===== config.mk =====
export PLATFORM = ihp-sg13g2
export DESIGN_NAME = dyn_pattern_gen
export DESIGN_NICKNAME = d
export VERILOG_FILES = /design/src/rtl/dyn_pattern_gen.sv
export SDC_FILE = /design/constraint.sdc
export NUM_CORES = 1
export LEC_CHECK = 0
export BUFFER_PORTS_ARGS = -buffer_cell sg13g2_buf_2
export CELL_PAD_IN_SITES_DETAIL_PLACEMENT = 2
export CELL_PAD_IN_SITES_GLOBAL_PLACEMENT = 2
export CORE_MARGIN = 20
export CORE_UTILIZATION = 43
export CTS_CLUSTER_SIZE = 8
export DETAILED_ROUTE_END_ITERATION = 16
export PLACE_DENSITY_LB_ADDON = 0.1
export SLEW_MARGIN = 20
export SYNTH_ARGS = -nofsm -noshare
export SYNTH_HDL_FRONTEND = slang
export SYNTH_SLANG_ARGS = --single-unit
export TNS_END_PERCENT = 50

===== constraint.sdc =====
create_clock -name clk -period 3.8 [get_ports clk]
set_clock_uncertainty 0.05 [all_clocks]
set_input_delay 1.14 -clock clk [delete_from_list [all_inputs] [get_ports clk]]
set_output_delay 1.14 -clock clk [all_outputs]
set_load 0.02 [all_outputs]

===== src/rtl/dyn_pattern_gen.sv =====
// Serial stimulus source: emits a BITS-wide pattern `count` times, separated by `gap` filler bits.
// Each inserted instance is flagged with `hit`. Define DPG_LFSR_FILL_EN for LFSR filler bits.
module dyn_pattern_gen #(
    parameter int BITS = 8,
    parameter int GAPW = 8,
    parameter int CNTW = 8
) (
    input  logic            clk,
    input  logic            rst,
    input  logic            start,
    input  logic [BITS-1:0] pattern,
    input  logic [GAPW-1:0] gap,
    input  logic [CNTW-1:0] count,
    output logic            valid,
    output logic            out,
    output logic            hit,
    output logic            busy,
    output logic            done,
    output logic [CNTW-1:0] sent
);

    localparam int IDXW = (BITS > 1) ? $clog2(BITS) : 1;
    localparam logic [IDXW-1:0] LAST = IDXW'(BITS - 1);

    typedef enum logic [1:0] {IDLE, SEND_PAT, SEND_GAP, DONE} state_t;

    state_t          state;
    logic [IDXW-1:0] bit_idx;
    logic [GAPW-1:0] gap_cnt;
    logic [CNTW-1:0] inst_cnt;
    logic [BITS-1:0] pattern_l;
    logic [GAPW-1:0] gap_l;
    logic [CNTW-1:0] count_l;
    logic            accept;
    logic            sending;
    logic            fill_bit;

    assign accept  = (state == IDLE) && start && (count != '0);
    assign sending = (state == SEND_PAT) || (state == SEND_GAP);

    // Run parameters are frozen at the accepted start; they need no reset.
    always_ff @(posedge clk) begin
        if (accept) begin
            pattern_l <= pattern;
            gap_l     <= gap;
            count_l   <= count;
        end
    end

`ifdef DPG_LFSR_FILL_EN
    logic [15:0] lfsr;

    // Fibonacci x^16+x^14+x^13+x^11+1, shifting right; only rst reseeds it.
    always_ff @(posedge clk or posedge rst) begin
        if (rst) begin
            lfsr <= 16'hACE1;
        end else if (state == SEND_GAP) begin
            lfsr <= {lfsr[0] ^ lfsr[2] ^ lfsr[3] ^ lfsr[5], lfsr[15:1]};
        end
    end

    assign fill_bit = lfsr[0];
`else
    assign fill_bit = ~pattern_l[0];
`endif

    always_ff @(posedge clk or posedge rst) begin
        if (rst) begin
            state    <= IDLE;
            valid    <= 1'b0;
            out      <= 1'b0;
            hit      <= 1'b0;
            busy     <= 1'b0;
            done     <= 1'b0;
            sent     <= '0;
            bit_idx  <= '0;
            gap_cnt  <= '0;
            inst_cnt <= '0;
        end else begin
            // Outputs lag the state by one cycle, so every output is a flop.
            valid <= sending;
            busy  <= sending;
            out   <= (state == SEND_PAT) ? pattern_l[LAST - bit_idx]
                                         : ((state == SEND_GAP) && fill_bit);
            hit   <= (state == SEND_PAT) && (bit_idx == LAST);
            done  <= (state == DONE);
            sent  <= inst_cnt;

            case (state)
                IDLE: begin
                    if (start) begin
                        inst_cnt <= '0;
                        bit_idx  <= '0;
                        state    <= (count != '0) ? SEND_PAT : DONE;
                    end
                end
                SEND_PAT: begin
                    if (bit_idx == LAST) begin
                        inst_cnt <= inst_cnt + CNTW'(1);
                        bit_idx  <= '0;
                        gap_cnt  <= '0;
                        if (inst_cnt + CNTW'(1) == count_l) begin
                            state <= DONE;
                        end else if (gap_l != '0) begin
                            state <= SEND_GAP;
                        end
                    end else begin
                        bit_idx <= bit_idx + IDXW'(1);
                    end
                end
                SEND_GAP: begin
                    if (gap_cnt == gap_l - GAPW'(1)) begin
                        bit_idx <= '0;
                        state   <= SEND_PAT;
                    end else begin
                        gap_cnt <= gap_cnt + GAPW'(1);
                    end
                end
                DONE: begin
                    state <= IDLE;
                end
                default: begin
                    state <= IDLE;
                end
            endcase
        end
    end

endmodule


===== ihp-sg13g2_excerpts/config.mk =====
# Excerpt of ihp-sg13g2/config.mk
# The design's config.mk overrides what is set with ?=.
export DONT_USE_CELLS += \
sg13g2_lgcp_1 \
sg13g2_sighold \
sg13g2_slgcp_1 \
sg13g2_dfrbp_2
export MIN_ROUTING_LAYER    ?= Metal2
export MAX_ROUTING_LAYER    ?= Metal5

===== ihp-sg13g2_excerpts/tech.lef =====
# Excerpt of ihp-sg13g2/lef/sg13g2_tech.lef
LAYER Metal2
  TYPE ROUTING ;
  DIRECTION VERTICAL ;
  PITCH 0.48 ;
  WIDTH 0.20 ;
END Metal2
LAYER Metal3
  TYPE ROUTING ;
  DIRECTION HORIZONTAL ;
  PITCH 0.42 ;
  WIDTH 0.20 ;
END Metal3
LAYER Metal4
  TYPE ROUTING ;
  DIRECTION VERTICAL ;
  PITCH 0.48 ;
  WIDTH 0.20 ;
END Metal4
LAYER Metal5
  TYPE ROUTING ;
  DIRECTION HORIZONTAL ;
  PITCH 0.42 ;
  WIDTH 0.20 ;
END Metal5
# Excerpt of ihp-sg13g2/lef/sg13g2_stdcell.lef
SITE CoreSite
  CLASS CORE ;
  SIZE 0.48 BY 3.78 ;
END CoreSite

===== ihp-sg13g2_excerpts/setRC.tcl =====
# Excerpt of ihp-sg13g2/setRC.tcl
# kohm/um and pF/um, for estimates until the routed wires are extracted.
set_layer_rc -layer Metal2 -resistance 2.53519E-03 -capacitance 1.69121E-04
set_layer_rc -layer Metal3 -resistance 1.54329E-03 -capacitance 1.82832E-04
set_layer_rc -layer Metal4 -resistance 6.31424E-04 -capacitance 1.66454E-04
set_layer_rc -layer Metal5 -resistance 6.84051E-04 -capacitance 8.57431E-05
set_wire_rc -signal -resistance 2.07259E-03 -capacitance 1.73072E-04
set_wire_rc -clock -resistance 2.48603E-03 -capacitance 1.44812E-04

===== ihp-sg13g2_excerpts/cells.lib =====
/* An excerpt, not the whole library; the values are those that the flow read. Cells: for some kinds
   of gate, the type with the most instances after synthesis of the first run. It also covers part
   of the worst setup path after synthesis of the first run. Delay tables are given for some arcs of
   that path. Where several tables fit an arc's edges, the slowest sets its delay; tables that set
   no delay on this path are left out. Further tables are examples, with their first few index
   points only. Everything else is left out. */
/* ihp-sg13g2/lib/sg13g2_stdcell_typ_1p20V_25C.lib */
library (sg13g2_stdcell_typ_1p20V_25C) {
  delay_model : table_lookup;
  capacitive_load_unit (1,pf);
  leakage_power_unit : "1pW";
  time_unit : "1ns";
  voltage_unit : "1V";
  nom_temperature : 25;
  nom_voltage : 1.2;
  operating_conditions (sg13g2_stdcell_typ_1p20V_25C) {
    process : 1;
    temperature : 25;
    voltage : 1.2;
  }
  lu_table_template (TIMING_DELAY_7x7ds1) {
    variable_1 : input_net_transition;
    variable_2 : total_output_net_capacitance;
  }
  power_lut_template (passive_POWER_7x1ds1) {
    variable_1 : input_transition_time;
  }
  cell (sg13g2_dfrbpq_1) {
    area : 48.9888;
    cell_leakage_power : 510.516;
    pin (Q) {
      direction : "output";
      function : "IQ";
    }
    pin (CLK) {
      direction : "input";
      capacitance : 0.00276968;
      rise_capacitance : 0.00296935;
      fall_capacitance : 0.00253673;
      internal_power () {
        rise_power (passive_POWER_7x1ds1) {
          index_1 ("0.0186, 0.0966");
          values ( \
            "0.0110468, 0.0106605" \
          );
        }
      }
    }
    pin (D) {
      direction : "input";
      capacitance : 0.00141962;
      rise_capacitance : 0.00140953;
      fall_capacitance : 0.00142972;
    }
    pin (RESET_B) {
      direction : "input";
      capacitance : 0.00508666;
      rise_capacitance : 0.00509659;
      fall_capacitance : 0.00507838;
    }
    ff (IQ,IQN) {
      clear : "RESET_B'";
      clocked_on : "CLK";
      next_state : "D";
    }
  }
  cell (sg13g2_mux2_1) {
    area : 18.144;
    cell_leakage_power : 246.339;
    pin (X) {
      direction : "output";
      function : "(!S*A0)+(S*A1)";
      timing () {
        related_pin : "S";
        timing_sense : negative_unate;
        timing_type : combinational;
        when : "(A0 * !A1)";
        cell_fall (TIMING_DELAY_7x7ds1) {
          index_1 ("0.0186, 0.0966, 0.174, 0.3294, 0.6408, 1.263, 2.5074");
          index_2 ("0.001, 0.0234, 0.039, 0.0648, 0.108, 0.18, 0.3");
          values ( \
            "0.138607, 0.204684, 0.240811, 0.299048, 0.395457, 0.555442, 0.821987", \
            "0.171992, 0.237997, 0.274246, 0.332492, 0.428918, 0.58914, 0.855724", \
            "0.193266, 0.259153, 0.295551, 0.353757, 0.450214, 0.610351, 0.876965", \
            "0.223782, 0.289763, 0.326061, 0.384371, 0.480781, 0.640974, 0.90745", \
            "0.268417, 0.334422, 0.370815, 0.429111, 0.525507, 0.685743, 0.952196", \
            "0.330238, 0.396961, 0.433315, 0.491585, 0.588106, 0.748273, 1.01484", \
            "0.412935, 0.481315, 0.517845, 0.576458, 0.672935, 0.833431, 1.0999" \
          );
        }
      }
    }
    pin (A0) {
      direction : "input";
      capacitance : 0.00278055;
      rise_capacitance : 0.00282301;
      fall_capacitance : 0.00273808;
    }
    pin (A1) {
      direction : "input";
      capacitance : 0.00288461;
      rise_capacitance : 0.0029269;
      fall_capacitance : 0.00284232;
    }
    pin (S) {
      direction : "input";
      capacitance : 0.00505031;
      rise_capacitance : 0.00509659;
      fall_capacitance : 0.00500403;
    }
  }
  cell (sg13g2_nand2_1) {
    area : 7.2576;
    cell_leakage_power : 81.2456;
    pin (Y) {
      direction : "output";
      function : "!(A*B)";
    }
    pin (A) {
      direction : "input";
      capacitance : 0.00288593;
      rise_capacitance : 0.00292764;
      fall_capacitance : 0.00284422;
    }
    pin (B) {
      direction : "input";
      capacitance : 0.00297812;
      rise_capacitance : 0.00309603;
      fall_capacitance : 0.0028602;
    }
  }
  cell (sg13g2_nor4_1) {
    area : 10.8864;
    pin (Y) {
      direction : "output";
      function : "!(A+B+C+D)";
      timing () {
        related_pin : "A";
        timing_sense : negative_unate;
        timing_type : combinational;
        cell_rise (TIMING_DELAY_7x7ds1) {
          index_1 ("0.0186, 0.0966, 0.174, 0.3294, 0.6408, 1.263, 2.5074");
          index_2 ("0.001, 0.0234, 0.039, 0.0648, 0.108, 0.18, 0.3");
          values ( \
            "0.11587, 0.382602, 0.56597, 0.868755, 1.37557, 2.22015, 3.62772", \
            "0.141161, 0.408673, 0.592505, 0.895954, 1.40331, 2.24826, 3.6561", \
            "0.158012, 0.427982, 0.612178, 0.915749, 1.42368, 2.26837, 3.67606", \
            "0.18102, 0.462158, 0.646941, 0.950795, 1.46273, 2.30383, 3.71338", \
            "0.208862, 0.519243, 0.710474, 1.01744, 1.52613, 2.37165, 3.78028", \
            "0.236476, 0.607658, 0.814623, 1.13724, 1.65633, 2.50466, 3.91235", \
            "0.267911, 0.735866, 0.97832, 1.33281, 1.88841, 2.76148, 4.1777" \
          );
        }
      }
    }
    pin (A) {
      direction : "input";
      capacitance : 0.00298675;
      rise_capacitance : 0.0029524;
      fall_capacitance : 0.00302109;
    }
    pin (B) {
      direction : "input";
      capacitance : 0.003003;
      rise_capacitance : 0.00299387;
      fall_capacitance : 0.00301212;
    }
    pin (C) {
      direction : "input";
      capacitance : 0.00297233;
      rise_capacitance : 0.00298617;
      fall_capacitance : 0.00295848;
    }
    pin (D) {
      direction : "input";
      capacitance : 0.00283259;
      rise_capacitance : 0.00292446;
      fall_capacitance : 0.00274073;
    }
  }
  cell (sg13g2_o21ai_1) {
    area : 9.072;
    cell_leakage_power : 126.64;
    pin (Y) {
      direction : "output";
      function : "!((A1+A2)*B1)";
    }
    pin (A1) {
      direction : "input";
      capacitance : 0.00337155;
      rise_capacitance : 0.00346418;
      fall_capacitance : 0.00327892;
    }
    pin (A2) {
      direction : "input";
      capacitance : 0.0033406;
      rise_capacitance : 0.00352754;
      fall_capacitance : 0.00315366;
    }
    pin (B1) {
      direction : "input";
      capacitance : 0.00320963;
      rise_capacitance : 0.00329962;
      fall_capacitance : 0.00311964;
    }
  }
}

-- Cells and area after synthesis of the first run, for the excerpt's cell types
- instances and area (cell type ; number ; total area (um^2)):
    dfrbpq_1 ; 57 ; 2792.4
    mux2_1 ; 25 ; 453.6
    o21ai_1 ; 23 ; 208.7
    nand2_1 ; 22 ; 159.7
    nor4_1 ; 5 ; 54.4
    other types (29) ; 160 ; 1647.2
    all cells ; 292 ; 5315.9

-- Worst setup path after synthesis of the first run, arc by arc
No wires, ideal clock.
- kind: input to register
- arrival at the input port: 1.1400 ns
- arcs (cell type ; pins ; transitions ; slew at the input (ns) ; fanout ; load capacitance (pF) ; arc delay (ns)):
    nor4_1 ; A->Y ; fall->rise ; 0.0000 ; 2 ; 0.0062 ; 0.1717
    nand2_1 ; B->Y ; rise->fall ; 0.1643 ; 1 ; 0.0029 ; 0.0822
    nand2_1 ; B->Y ; fall->rise ; 0.0544 ; 6 ; 0.0250 ; 0.1145
    buf_1 ; A->X ; rise->rise ; 0.1169 ; 10 ; 0.0510 ; 0.2318
    mux2_1 ; S->X ; rise->fall ; 0.2151 ; 1 ; 0.0014 ; 0.2026
- arrival time: 1.9428 ns
- required time: 3.6278 ns
- path slack: 1.6851 ns

==> results of run 1 <==
## power by group through the flow
stage               clock (uW)  combinational (uW)  sequential [uW]
finish                     502                 563             1220
global route               542                 622             1240
CTS                        514                 568             1220
detailed placement           0                 559             1230
global placement             0                 535             1220
floorplan                    0                 412             1200
## metal layers
| layer | part of all wire | wire length [um] |
|---|---|---|
| Metal2 | 0.58 | 6310 |
| Metal3 | 0.41 | 4440 |
| Metal4 | 0.018 | 199 |
| Metal5 | 0 | 0 |
## area by class of cell
class,instances,area [sq um]
fill,720,5420
sequential,57,2790
multi-input combinational,210,2370
timing repair buffer,54,463
clock buffer,17,392
tie,24,174
inverter,16,87.1
clock inverter,7,38.1
## sequential cells by signal, indices dropped and copies added, names as in the netlist
name       cells
count_l        8
gap_cnt        8
gap_l          8
inst_cnt       8
pattern_l      8
sent           8
bit_idx        3
state          2
busy           1
done           1
hit            1
out            1
## synth_stat cells, types with 2 or more instances
library cell | n | share of area
nand2b_1 | 7 | 0.012
nand2_1 | 22 | 0.030
mux4_1 | 2 | 0.014
a21oi_1 | 14 | 0.024
and3_1 | 5 | 0.012
xor2_1 | 5 | 0.014
buf_1 | 7 | 0.0096
or3_1 | 3 | 0.0072
mux2_1 | 25 | 0.085
and4_1 | 3 | 0.0082
o21ai_1 | 23 | 0.039
and2_1 | 3 | 0.0051
or2_1 | 4 | 0.0068
nand4_1 | 6 | 0.012
nor3_1 | 5 | 0.0085
a21o_1 | 7 | 0.017
inv_1 | 16 | 0.016
a221oi_1 | 4 | 0.011
xnor2_1 | 7 | 0.019
dfrbpq_1 | 57 | 0.53
nand3b_1 | 3 | 0.0072
nor2_1 | 18 | 0.025
nor4_1 | 5 | 0.010
nor2b_1 | 6 | 0.010
nand3_1 | 19 | 0.032
a22oi_1 | 8 | 0.016
## metrics by stage
step	setup WS [ns]	cells	power, uW
2_1_floorplan	1.69	315	1610
3_3_place_gp	1.23	361	1760
4_1_cts	1.50	385	2300
5_1_grt	1.35	385	2400
3_5_place_dp	1.16	361	1790
6_report	1.53	385	2280
## cell families after synthesis
group	Yosys count
AO/OA/AOI/OAI	57
XOR/XNOR	12
multiplexers	28
flip-flops	57
other	1
AND/OR/NAND/NOR	113
buffers and inverters	24
## critical path, stage by stage
cell	delay [ns]
buf_2	0.06
nor4_1	0.26
nand2_1	0.12
nand2_1	0.15
buf_1	0.23
buf_1	0.26
mux2_1	0.21
## worst max path at each step
stage / to / slack [ns] / depth (start not counted)
after floorplan: gap_l[1] / 1.69 / 5
after global placement: gap_l[1] / 1.23 / 7
after detailed placement: gap_l[4] / 1.16 / 7
after CTS: gap_l[4] / 1.50 / 7
after global routing: gap_l[1] / 1.35 / 7
final: gap_l[4] / 1.53 / 7
==> impl_results.md, run 1 <==
* Synth Register Bits at 57
* Grt Metal3 use at 0.104
* Placed cell area at 5890 sq um
* Sequential-to-total area share from yosys stat at 0.525
* Sequential power share at 0.533
* Top Usage Layer GRT: Metal2
* RSZ-0062 raised after global routing: no
* Clk pin slew, worst setup/hold paths at 0.03 ns
* Synth Cell Area at 5320 sq um
* Ys flop type: dfrbpq_1
* Lkg Pwr at 0.365 uW
* First-pass GRT wire length at 17.6 mm
* GR Util Metal2 at 0.189
* Relative slew slack at 0.847
* Startpoint Class: input pin
* Worst r2r path cells at 6
* Io pins at 40
* Die span in x at 151 um
* H-tree depth at 4
* Post-cts hold buffer count at 0
* Post-synthesis mux area share at 0.103
* Clock Latency Late Sink at 0.34 ns
* DRC at 0
* Tcrit/Tclk final at 0.598
* Max-fanout violation count at 1
* CP endpoint kind: flip-flop
* HPWL after DPL at 8.38 mm
* Slew Viols, Final at 0
* XOR/XNOR share of the synthesized area at 0.0328
* Initial Util at 0.453
* Metal4 track demand over resource at 0.000615
* Hold depth at 0
* Clock power share at 0.220
* Avg Cell Area, Syn at 18.2 sq um
* Largest net degree at the start of global routing at 17
* Die area at 22,900 sq um
* Clock Path Buffers at 2
* Vias in the first global route at 2,622
* Arr. time, crit path at 2.44 ns
* Grt ovf at 0
* Area of the core at 11,700 sq um
* PortBufs at 39
* Overall Global Routing Usage at 0.0708
* Ys Warns at 1
* Clk sinks at 57
* Setup violations, final at 0
* CTS tree: done
* Mapped Cells at 292
* Initial DRT Pass Iterations at 4
* Die Ht at 151 um
* Worst slew pin tran at 0.384 ns
* Setup TNS at 0 ns
* Most frequent cells in the layout: dfrbpq_1 (57), buf_2 (39), mux2_1 (25)
* Most common cell after layout, fill and taps aside: dfrbpq_1
* Tap Cells at 0
* Tmin final at 2.27 ns
* N_diodes at 0
* Failing checks: fanout limit
* Sw Pwr at 597 uW
* Simple-Gate Fraction of Synth Area at 0.200
* Total length of routed wires at 10.9 mm
* FP Rows at 28
* Min-delay src: inst_cnt[6]
* DRT antenna net count at 0
* Final instance area at 6320 sq um
* Reg-to-Reg Start: state[0]
* Clock buffer count from CTS at 17
* Via/cell ratio at 6.14
* Cell variety after synth at 34
* Critical path type: in2reg
* Cts repair resizes at 0
* Vias at 2,362
* # nets final at 407
* PwrDens at 362 nW/um^2
* Gate power share at 0.247
* Largest family of logic cells by synthesized area: simple AND/OR/NAND/NOR gates
* Critical Path RT at 3.97 ns
* Switching Share at 0.261
* Hold WC Path Type: reg2reg
* Wirelength per Cell at 28.4 um
* CTS Root Cell: buf_4
* Number of DRC markers in iteration 0 at 94
* FF-to-FF End: gap_l[4]
* Setup repair bufs after CTS at 0
* Hold Path End: sent[6]
* Internal cell power at 1690 uW
* Compound-cell area share of the yosys netlist at 0.110
* P&R area growth vs syn at 18.8%
* Core Util, Final at 0.538
* Fmax at 0.440 GHz
* Initial antenna violation count at 0
* Largest fanout on the critical path at 8
* Setup slack, reg-to-reg at 2.20 ns
* Final-report hold violation count at 0
* Run status: finished, violations left
* Gpl congestion at 0.496
* WHS at 0.158 ns
* Worst setup path start: count[6]
* Max-cap viol count at 0
* Share of layout cells above drive strength 1 at 0.158
* Worst vdd ir at 3.92 mV
(Power assumes the default switching activity.)
==> run 2: changes to the inputs <==
- ABC_AREA: not set -> 1
- CORE_UTILIZATION: 43 -> 38
- clock period: 3.8 -> 2.12 ns (I/O delays scaled with it)
==> run 2 against run 1 <==
  * The run still ends with fanout limit unresolved
  * Area after synthesis fell by 3.5%
  * Largest cell class unchanged
  * Synthesized cell count rose by 9.2%
  * Highest routed layer unchanged
  * Register-to-register slack got worse by 1.7 ns
  * Critical endpoint is now inst_cnt[6]
==> impl_results.md, run 2 <==
* Sequential power share at 0.536
* Overall Global Routing Usage at 0.0595
* Avg Cell Area, Syn at 16.1 sq um
* Initial antenna violation count at 0
* Count leader, synth: nand2_1
* Die area at 24,400 sq um
* DRC at 0
* First-pass GRT wire length at 15.8 mm
* # nets final at 434
* Clk pin slew, worst setup/hold paths at 0.03 ns
* Worst slew pin tran at 0.316 ns
* Critical Path RT at 2.28 ns
* Tmin final at 1.62 ns
* Gate power share at 0.224
* Number of DRC markers in iteration 0 at 62
* Internal cell power at 2830 uW
* Post-synth top area cell: dfrbpq_1
* Cts repair resizes at 0
* Share of layout cells above drive strength 1 at 0.180
* Switching Share at 0.249
* Post-synthesis mux area share at 0.0425
* N_diodes at 0
* Lkg Pwr at 0.455 uW
* Largest fanout on the critical path at 8
* Critical path type: reg2reg
* Clk sinks at 57
* DRT antenna net count at 0
* Post-cts hold buffer count at 0
* Mapped Cells at 319
* PwrDens at 616 nW/um^2
* Total length of routed wires at 9.81 mm
* Largest net degree at the start of global routing at 17
* Initial Util at 0.391
* CTS tree: done
* Simple-Gate Fraction of Synth Area at 0.246
* Clock Path Buffers at 2
* Worst setup path start: state[0]
* Die Ht at 156 um
* Via/cell ratio at 5.34
* Largest family of logic cells by synthesized area: simple AND/OR/NAND/NOR gates
* Gpl congestion at 0.481
* Initial DRT Pass Iterations at 4
* Failing checks: fanout limit
* CP endpoint kind: flip-flop
* Worst Setup EP: inst_cnt[6]
* RSZ-0062 raised after global routing: no
* Io pins at 40
* Reg-to-Reg Start: state[0]
* Max-cap viol count at 0
* XOR/XNOR share of the synthesized area at 0.0538
* PortBufs at 39
* Setup violations, final at 0
* Ys Warns at 1
* Max-fanout violation count at 1
* Setup slack, reg-to-reg at 0.50 ns
* Startpoint Class: flip-flop
* Tap Cells at 0
* Relative slew slack at 0.874
* Wirelength per Cell at 23.8 um
* Clock Latency Late Sink at 0.33 ns
* # fillers at 863
* Worst r2r path cells at 9
* H-tree depth at 4
* Clock buffer count from CTS at 17
* Most common cell after layout, fill and taps aside: nand2_1
* WHS at 0.184 ns
* Post-synth top area share at 0.545
* Fmax at 0.618 GHz
* Cell variety after synth at 23
* Slew Viols, Final at 0
* Hold WC Path Type: reg2reg
* P&R area growth vs syn at 19.5%
* FP Rows at 30
* Die span in x at 156 um
* Synth cell count leaders: nand2_1 (70), dfrbpq_1 (57), inv_1 (36), nor2_1 (27), o21ai_1 (23)
* Compound-cell area share of the yosys netlist at 0.0665
* Most frequent cells in the layout: nand2_1 (70), dfrbpq_1 (57), inv_1 (43)
* Synth Register Bits at 57
* Final-report hold violation count at 0
* Vias at 2,199
* Setup repair bufs after CTS at 0
* Sequential-to-total area share from yosys stat at 0.545
* FF-to-FF End: inst_cnt[6]
* Synth Cell Area at 5130 sq um
* HPWL after DPL at 7.65 mm
* Grt ovf at 0
* Setup TNS at 0 ns
* Arr. time, crit path at 1.77 ns
* Worst vdd ir at 7.98 mV
* Run status: finished, violations left
* Area of the core at 13,100 sq um
* Synth top area cells: dfrbpq_1 (54%), nand2_1 (9.9%), mux2_1 (4.2%), o21ai_1 (4.1%), nand3_1 (3.9%)
* Tcrit/Tclk final at 0.763
* CTS Root Cell: buf_4
* Clock power share at 0.240
* Sw Pwr at 942 uW
* Ys flop type: dfrbpq_1
* Vias in the first global route at 2,528
run 2: cell count changes after synthesis, moves of 8 or more:
| cell | previous run | this run |
|---|---|---|
| nand2_1 | 22 | 70 |
| inv_1 | 16 | 36 |
| mux2_1 | 25 | 12 |
| nor2_1 | 18 | 27 |
| a22oi_1 | 8 | 0 |
run 2: cells by family after synthesis:
family | count (synthesis)
buf+inv | 41
xor+xnor | 19
mux | 12
compound gates | 37
other cells | 1
simple gates | 152
flops | 57
run 2: power groups by stage:
stage / registers [uW] / clock network, uW / logic, uW
5_1_grt: 2060 / 977 / 962
2_1_floorplan: 2000 / 0 / 643
3_5_place_dp: 2050 / 0 / 847
6_report: 2020 / 905 / 846
4_1_cts: 2030 / 923 / 860
3_3_place_gp: 2040 / 0 / 827
run 2: worst min path at each step:
| stage | cells past startpoint | endpoint | start | slack (ns) |
|---|---|---|---|---|
| finish | 0 | sent[7] | inst_cnt[7] | 0.18 |
| global placement | 0 | sent[7] | inst_cnt[7] | 0.17 |
| floorplan | 0 | sent[2] | inst_cnt[2] | 0.16 |
| global route | 0 | sent[7] | inst_cnt[7] | 0.20 |
| detailed placement | 0 | sent[7] | inst_cnt[7] | 0.18 |
| CTS | 0 | sent[5] | inst_cnt[5] | 0.19 |
run 2: worst max-delay path, stage by stage, from the launching register on:
cell	delay (ns)
dfrbpq_1	0.21
inv_1	0.08
nor2_1	0.17
inv_1	0.14
nor3_2	0.25
inv_1	0.25
nand2_1	0.11
inv_1	0.12
nand2_1	0.06
o21ai_1	0.05
run 2: stage by stage:
| step | std cells | setup slack (ns) | util | total power, uW | area [sq um] |
|---|---|---|---|---|---|
| after floorplan | 342 | 0.484 | - | 2650 | 5290 |
| after global placement | 388 | 0.379 | 0.434 | 2870 | 5700 |
| after detailed placement | 388 | 0.299 | 0.434 | 2900 | 5700 |
| after CTS | 412 | 0.479 | 0.467 | 3820 | 6130 |
| after global routing | 412 | 0.312 | 0.467 | 3990 | 6130 |
| final | 412 | 0.502 | 0.467 | 3780 | 6130 |
run 2: final cells by class:
type | instances | area (sq um) | share of cell area
Clock buffer | 17 | 392 | 0.0639
Clock inverter | 7 | 38.1 | 0.00622
Inverter | 36 | 196 | 0.0320
Multi-Input combinational cell | 220 | 2100 | 0.342
Timing Repair Buffer | 51 | 441 | 0.0719
Tie cell | 24 | 174 | 0.0284
Sequential cell | 57 | 2790 | 0.456
run 2: metal layers:
layer	track usage	vias to the layer above	wire length [um]	share of wire
Metal5	0	-	0	0
Metal4	0	0	33	0.0034
Metal3	0.0918	12	4310	0.44
Metal2	0.154	963	5460	0.56
Metal1	-	1224	-	-
